[src/rtl/pipe_stage_buf.sv]
// Valid/ready pipeline-stage register with a 2-entry skid buffer, flush-to-bubble
// and a saturating stall-cycle counter. All state updates on the falling clock edge.
module pipe_stage_buf #(
  parameter int               WIDTH     = 96,
  parameter logic [WIDTH-1:0] NOP_VALUE = '0,
  parameter int               CNT_W     = 16
) (
  input  logic             Clk,
  input  logic             Clrn,
  input  logic             flush,
  input  logic             in_valid,
  output logic             in_ready,
  input  logic [WIDTH-1:0] in_data,
  output logic             out_valid,
  input  logic             out_ready,
  output logic [WIDTH-1:0] out_data,
  output logic [1:0]       occupancy,
  output logic [CNT_W-1:0] stall_cnt
);

  typedef enum logic [1:0] {
    EMPTY = 2'd0,
    ONE   = 2'd1,
    TWO   = 2'd2
  } state_t;

  state_t           state, state_nxt;
  logic [WIDTH-1:0] head, head_nxt;
  logic [WIDTH-1:0] skid, skid_nxt;
  logic             ready_q;
  logic [CNT_W-1:0] cnt_nxt;
  logic             push, pop;

  function automatic logic [CNT_W-1:0] sat_inc(input logic [CNT_W-1:0] v);
    return (&v) ? v : v + CNT_W'(1);
  endfunction

  assign push      = in_valid & ready_q;
  assign pop       = out_valid & out_ready;
  assign out_valid = (state != EMPTY);
  assign out_data  = head;
  assign in_ready  = ready_q;
  assign occupancy = 2'(state);

  always_comb begin
    state_nxt = state;
    head_nxt  = head;
    skid_nxt  = skid;
    if (flush) begin
      state_nxt = EMPTY;
      head_nxt  = NOP_VALUE;
      skid_nxt  = NOP_VALUE;
    end else begin
      case (state)
        EMPTY: if (push) begin
          state_nxt = ONE;
          head_nxt  = in_data;
        end
        ONE: begin
          if (push && pop) begin
            head_nxt = in_data;
          end else if (push) begin
            state_nxt = TWO;
            skid_nxt  = in_data;
          end else if (pop) begin
            state_nxt = EMPTY;
            head_nxt  = NOP_VALUE;
          end
        end
        TWO: if (pop) begin
          state_nxt = ONE;
          head_nxt  = skid;
          skid_nxt  = NOP_VALUE;
        end
        default: begin
          state_nxt = EMPTY;
          head_nxt  = NOP_VALUE;
          skid_nxt  = NOP_VALUE;
        end
      endcase
    end
  end

  // A flushed edge is not a stall, even if the head was being held.
  always_comb begin
    cnt_nxt = stall_cnt;
    if (out_valid && !out_ready && !flush) cnt_nxt = sat_inc(stall_cnt);
  end

  // in_ready comes from the next-state decode, so out_ready never reaches it combinationally.
  always_ff @(negedge Clk or negedge Clrn) begin
    if (!Clrn) begin
      state     <= EMPTY;
      head      <= NOP_VALUE;
      skid      <= NOP_VALUE;
      ready_q   <= 1'b1;
      stall_cnt <= '0;
    end else begin
      state     <= state_nxt;
      head      <= head_nxt;
      skid      <= skid_nxt;
      ready_q   <= (state_nxt != TWO);
      stall_cnt <= cnt_nxt;
    end
  end

endmodule

[config.mk]
export PLATFORM = asap7
export DESIGN_NAME = pipe_stage_buf
export DESIGN_NICKNAME = d
export VERILOG_FILES = /design/src/rtl/pipe_stage_buf.sv
export SDC_FILE = /design/constraint.sdc
export NUM_CORES = 1
export LEC_CHECK = 0
export ABC_AREA = 1
export ABC_CLOCK_PERIOD_IN_PS = 300
export BUFFER_PORTS_ARGS = -buffer_cell BUFx2_ASAP7_75t_R
export CORE_ASPECT_RATIO = 2
export CORE_UTILIZATION = 53
export CORNER = TC
export CTS_CLUSTER_DIAMETER = 20
export CTS_CLUSTER_SIZE = 24
export DETAILED_ROUTE_END_ITERATION = 12
export PLACE_DENSITY = 0.82
export SLEW_MARGIN = 20
export SYNTH_ARGS = -nofsm -noshare
export SYNTH_HDL_FRONTEND = slang
export SYNTH_SLANG_ARGS = --single-unit
[constraint.sdc]
# times in ps, capacitances in fF
create_clock -name Clk -period 300 [get_ports Clk]
set_clock_uncertainty 15 [all_clocks]
set_input_delay 45 -clock Clk [delete_from_list [all_inputs] [get_ports Clk]]
set_output_delay 45 -clock Clk [all_outputs]
set_load 1 [all_outputs]
==> metrics.md, run 1 <==
| Metric | Value |
|---|---|
| Grt ovf | 0 |
| Slew Viols, Final | 0 |
| Largest net degree at the start of global routing | between 90 and 100 |
| Max H-tree Level | 1 |
| DRT Pass-1 Iters | 5 |
| Final Util | between 80% and 90% |
| Yosys reg bits | 211 |
| Clock buffer count from CTS | 12 |
| Clock Tree Buf Depth | 3 |
| Critical path type | reg -> out |
| Crit. End Element | output port |
| Failing checks | setup timing |
| Main synth FF type | DFFASRHQNx1 |
| Vias | 16700 |
| Max Cap Viol | 0 |
| Crit path max fanout | 3 |
| Initial detailed-routing violation count | about 300 |
| Die ar. | approximately 420 sq um |
| CP Launch Type | flip-flop |
| CP Data Required Time | approximately 240 ps |
| IO Port Bufs | about 220 |
| Clock Pin Slew Worst Setup and Hold Paths | 14 ps |
| Syn-to-layout area delta | 53.5% |
| Nets | 2335 |
| Yosys top cell area share | between 40% and 50% |
| Top post-synthesis cells by area | DFFASRHQNx1 (45%), AOI22x1 (7.8%), OAI21x1 (6.8%) |
| Leakage power | roughly 0.24 uW |
| Latest clock arrival within the worst-skew pair | between 100 and 150 ps |
| Most frequent cells in the layout | INVx1 (392), BUFx3 (370), DFFASRHQNx1 (211), TIEHIx1 (211), OAI21x1 (105) |
| Chip height | around 28 microns |
| Critical-path top delay cell | DFFASRHQNx1 |
| Slew @ Worst Pin | 180 ps |
| Worst vdd ir | between 0.004 and 0.005 V |
| RSZ-0062 raised after global routing | yes |
| Pwr dens | roughly 9500 nW/um^2 |
| Worst Hold Class | reg -> reg |
| Seq/Total Area, Yosys | between 40% and 50% |
| Die width | about 15 microns |
| Std-Cell Rows | between 90 and 100 |
| Antenna Nets Post-Route | 0 |
| Core footprint | roughly 340 sq um |
| Share of layout cells above drive strength 1 | between 40% and 50% |
| Gr usage total | 14.9% |
| Post-Syn Area | 179 sq um |
| Via density | around 6.9 |
| Residual DRC | 0 |
| CP max stage delay | 84 ps |
| Top cell type by total area after synthesis | DFFASRHQNx1 |
| Pre-CTS setup slack | -132 ps |
| Library cells used by synthesis | 26 |
| Syn Inst Count | 1314 |
| CTS tree | done |
| Routed WL | between 5 and 6 mm |
| # diodes | 0 |
| Root Buffer Master | BUFx8 |
| Run status | finished with violations |
| GP Congestion | roughly 0.56 |
| Critical path's top delay family | flip-flops |
| I/O pins | 217 |
| Critical-path cell list | NAND2x2, BUFx3 |
| FILL cells | between 1000 and 1500 |
| Vias in the first global route | 15700 |
| Async set-reset flop share out of synthesis | between 90% and 100% |
| Worst Slack Setup Final | -139 ps |
| Synthesized area per cell | 0.136 sq um |
| Crit path DAT | 379 ps |
| Final HPWL DP | ~2.8 mm |
| Routed len/inst | about 2.4 microns |
| Relative slew margins | between 40% and 50% |
| Area of the multi-input gates | just over 90 sq um |
| Reg area | between 70 and 80 sq um |
| YS warnings | 1 |
| Hold Violations, Final | 0 |
| Final setup viols | ~320 |
| CP Buf/Inv Count | 1 |
| Commonest non-fill, non-tap cell in the layout | INVx1 |
| Reg-to-reg slack, setup | -55 ps |
| Sink Count | about 210 |
| First-pass GRT wire length | 8.16 mm |
| Starting density of the core | 53.4% |
[registers in the layout, indices dropped and copies added (netlist names)]
signal / flops
out_data: 96
skid: 96
stall_cnt: 16
occupancy: 2
in_ready: 1
[cell usage after synthesis (all sizes together), types with 8 or more instances]
library cell,number
BUF,99
INV,222
XOR2,8
AOI21,8
AND3,100
OAI21,105
NAND2,125
NOR2,123
AND2,102
AOI22,96
DFFASRHQN,211
AO21,99
[what timing repair did]
item / 4_1_cts / 5_1_grt
cloned: 33 / 3
hold endpoints to repair: 0 / 0
pin swaps: 69 / 49
resized for setup: 346 / 73
endpoints found under the setup margin: 318 / 322
hold buffers: 0 / 0
setup buffers: 82 / 62
[through the flow]
step | std cells | hold slack, ps | TNS (ps) | area, sq um | power, uW
detailed placement | 2033 | 58.2 | -23471 | 228 | 1530
finish | 2426 | 60.9 | -18651 | 275 | 2620
global placement | 2033 | 57.7 | -22619 | 228 | 1530
global route | 2426 | 65.4 | -19463 | 275 | 2700
floorplan | 1524 | 48.3 | -15677 | 197 | 1310
CTS | 2371 | 55.0 | -15944 | 267 | 2470
[layer usage]
layer | global-route usage (%) | part of all wire [%] | vias up | wire [microns]
M5 | 4.86 | 4.8 | 0 | 287
M1 | - | - | 5762 | -
M6 | 0 | 0 | 0 | 0
M7 | 0 | 0 | - | 0
M3 | 31.5 | 52 | 1887 | 3090
M4 | 5.53 | 16 | 291 | 966
M2 | 31.3 | 27 | 8779 | 1590
[where the power goes]
part	total (uW)	leakage, uW	switching [uW]	internal (uW)
Combinational	959	0.201	476	483
Clock	970	0.0114	583	387
Sequential	689	0.0321	48.0	641
Total	2620	0.245	1110	1510
[final cells by class]
type	count	share of cell area [%]
repair buffers	585	24.0
clock inverters	212	3.39
well taps	192	2.04
multi-input cells	781	33.0
clock buffers	13	1.36
inverters	221	3.77
flip-flops and latches	211	29.1
tie cells	211	3.36
[tightest hold or removal path: cells and delay by family, from the launching register on]
family | cells | cell delay [ps]
buffers and inverters | 1 | 13
DFF | 1 | 60
AOI/OAI and AO/OA | 2 | 23
[final timing paths]
check | cells past startpoint | start | endpoint
worst max register to register | 10 | occupancy[1]$_DFF_NN0_ | out_data[94]$_DFFE_NN0P_
min in group asynchronous | 1 | Clrn | out_data[36]$_DFFE_NN0P_
max in group asynchronous | 2 | Clrn | stall_cnt[13]$_DFFE_NN0P_
worst max-delay path | 2 | occupancy[1]$_DFF_NN0_ | out_valid
worst min register to register | 3 | skid[41]$_DFFE_NN0P_ | out_data[41]$_DFFE_NN0P_
worst min-delay path | 3 | skid[41]$_DFFE_NN0P_ | out_data[41]$_DFFE_NN0P_
[kinds of logic (layout without fill, tap and decap cells)]
logic type / after synthesis / count (layout) / share of synthesized area [%]
and+or+nand+nor: 462 / 462 / 23.4
buffers and inverters: 321 / 1031 / 11.1
other: 1 / 211 / 0.0244
AOI/OAI and AO/OA: 310 / 310 / 20.1
DFF: 211 / 211 / 44.6
xor gates and xnor gates: 9 / 9 / 0.805
No activity file was read; power rests on OpenSTA's default activity.
==> run 2: changes to the inputs <==
--- a/config.mk
+++ b/config.mk
@@ -8,7 +8,7 @@
 export ABC_AREA = 1
 export ABC_CLOCK_PERIOD_IN_PS = 300
 export BUFFER_PORTS_ARGS = -buffer_cell BUFx2_ASAP7_75t_R
-export CORE_ASPECT_RATIO = 2
+export CORE_ASPECT_RATIO = 0.8
 export CORE_UTILIZATION = 53
 export CORNER = TC
 export CTS_CLUSTER_DIAMETER = 20
==> metrics.md, run 2 (synthesis gave the netlist of run 1 again) <==
| Metric | Value |
|---|---|
| Run status | finished with violations |
| Failing checks | setup timing |
| # diodes | 0 (unchanged) |
| Worst Slack Setup Final | -147 ps (-7.91 ps) |
| Vias in the first global route | 15000 (-4.7%) |
| Hold path cells | 3 (unchanged) |
| Dpl cells | 1989 (-2.2%) |
| Max Cap Viol | 0 (unchanged) |
| Reg area | 80.0 sq um (unchanged) |
| GP Congestion | 0.569 (+0.80%) |
| Gr usage total | 13.3% (-1.6 points) |
| Leakage power | 0.229 uW (-6.5%) |
| Clock Pin Slew Worst Setup and Hold Paths | 14 ps (about the same) |
| Antenna Nets Post-Route | 0 (unchanged) |
| Crit path max fanout | 3 (unchanged) |
| Critical Path Start | occupancy[0]$_DFF_NN0_ |
| Crit path DAT | 387 ps (+8 ps) |
| Reg-to-reg slack, setup | -36 ps (+19 ps) |
| Residual DRC | 0 (unchanged) |
| Initial detailed-routing violation count | 377 (+24%) |
| Starting density of the core | 53.9% (+0.56 points) |
| Chip height | 18.4 microns (-34%) |
| Capture point of the worst reg-to-reg path | out_data[71]$_DFFE_NN0P_ |
| Largest net degree at the start of global routing | 50 (-48%) |
| CTS tree | done |
| Max H-tree Level | 1 (unchanged) |
| Share of layout cells above drive strength 1 | 39.3% (-3.5 points) |
| First-pass GRT wire length | 7.34 mm (-10%) |
| Routed wl M3 | 2.61 mm (-15%) |
| WL M2 | 1.44 mm (-9.6%) |
| DRT Pass-1 Iters | 4 (-1) |
| Vias | 15900 (-4.9%) |
| Hold_buf cts | 0 (unchanged) |
| IO Port Bufs | 216 (unchanged) |
| Final Instance Area | 263 sq um (-4.3%) |
| M4 Wirelength | 762 microns (-21%) |
| I/O pins | 217 (unchanged) |
| CP Data Required Time | 240 ps (about the same) |
| Tot Pwr | 2340 uW (-10%) |
| Area of the multi-input gates | 86.3 sq um (-4.9%) |
| Relative slew margins | 57.3% (+14 points) |
| Final HPWL DP | 3.09 mm (+10%) |
| Std-Cell Rows | 60 (-38%) |
| RSZ-0062 raised after global routing | yes |
| CP Launch Type | flip-flop |
| Die width | 22.6 microns (+50%) |
| Critical-path top delay cell | DFFASRHQNx1 |
| Final setup TNS | -16074 ps (+2577 ps) |
| CP Buf/Inv Count | 3 (+2) |
| Pwr dens | 8910 nW/um^2 (-6.4%) |
| Routed len/inst | 2.13 microns (-13%) |
| FILL cells | 1312 (+21%) |
| Routed WL | 5.03 mm (-15%) |
| Via density | 6.75 (-2.1%) |
| Hold_sp | skid[30]$_DFFE_NN0P_ |
| Critical-path cell list | BUFx3, INVx4, BUFx6f |
| Commonest non-fill, non-tap cell in the layout | INVx1 |
| CP max stage delay | 73 ps (-10 ps) |
| Final setup viols | 281 (-13%) |
| Final cell count without fillers | 2357 (-2.8%) |
| Critical path type | reg -> out |
| Worst vdd ir | 0.00518 V (+8.6%) |
| Hold Violations, Final | 0 (unchanged) |
| Final Util | 79.2% (-2.7 points) |
| Placed inst area | 229 sq um (about the same) |
| Latest clock arrival within the worst-skew pair | 113 ps (+11 ps) |
| Start of the worst register-to-register path | occupancy[0]$_DFF_NN0_ |
| Worst path depth | 3 (+1) |
| Most frequent cells in the layout | INVx1 (401), BUFx3 (378), DFFASRHQNx1 (211), TIEHIx1 (211), OAI21x1 (105) |
| Clock buffer count from CTS | 12 (unchanged) |
| Clock Tree Buf Depth | 3 (unchanged) |
| Critical path's top delay family | flip-flops |
| Sink Count | 211 (unchanged) |
| Syn-to-layout area delta | 46.9% |
| Crit. End Element | output port |
| Worst Hold Class | reg -> reg |
| Nets | 2338 (+0.13%) |
| Slew @ Worst Pin | 137 ps (-43.2 ps) |
| R2r worst-path depth | 10 (unchanged) |
| Root Buffer Master | BUFx4 |
| Core footprint | 332 sq um (-1.0%) |
| Hold endpoint | out_data[30]$_DFFE_NN0P_ |
| Die ar. | 416 sq um (-0.95%) |
| Grt ovf | 0 (unchanged) |
| Slew Viols, Final | 0 (unchanged) |
## run 2: cell types whose count changed in the layout (fill, tap and decap cells not counted), sizes merged
cell / before / now
BUF: 598 / 601
## run 2: repair_timing
item                                    4_1_cts  5_1_grt
setup buffers                                70       57
endpoints found under the setup margin      262      313
cloned                                        8       15
resized for setup                           180       82
pin swaps                                     6       18
## run 2: final cells by class
| class | count | share of cell area, % |
|---|---|---|
| sequential | 211 | 30.4 |
| multi-input combinational | 781 | 32.8 |
| inverter | 221 | 3.89 |
| timing repair buffer | 588 | 23.8 |
| clock inverter | 212 | 3.54 |
| clock buffer | 13 | 0.781 |
| tap | 120 | 1.33 |
| tie | 211 | 3.51 |
## run 2: through the flow
step / hold slack, ps / worst slack [ps]
after floorplan: 48.3 / -91.3
after global routing: 63.4 / -158
final: 59.8 / -147
after CTS: 59.0 / -148
after detailed placement: 60.0 / -121
after global placement: 59.4 / -118
## run 2: routing by layer
layer  vias up  GRT usage [%]  part of all wire, %
M1        5771              -                    -
M2        8322           28.7                   29
M3        1536           27.8                   52
M4         270           4.68                   15
M5           0           4.15                  4.3
M6           0              0                    0
M7           -              0                    0
## run 2: worst max path at each step
stage                     slack (ps)                  endpoint
final                           -147              occupancy[0]
after global routing            -158              occupancy[0]
after CTS                       -148                 out_valid
after detailed placement        -121  out_data[84]$_DFFE_NN0P_
after global placement          -118  out_data[81]$_DFFE_NN0P_
after floorplan                  -91  out_data[55]$_DFFE_NN0P_
## run 2: power by group
group	switching (uW)	total, uW	internal, uW
Clock	519	774	255
Sequential	44.4	684	640
Combinational	432	887	455
## run 2: worst reg2reg max path, stage delays in order (launching register included)
cell and delay, ps:
DFFASRHQNx1 73, BUFx3 31, INVx4 8, BUFx3 21, NAND2x2 13, AND3x1 21
OR3x2 42, BUFx6f 30, BUFx6f 29, BUFx12f 19, OAI21x1 13
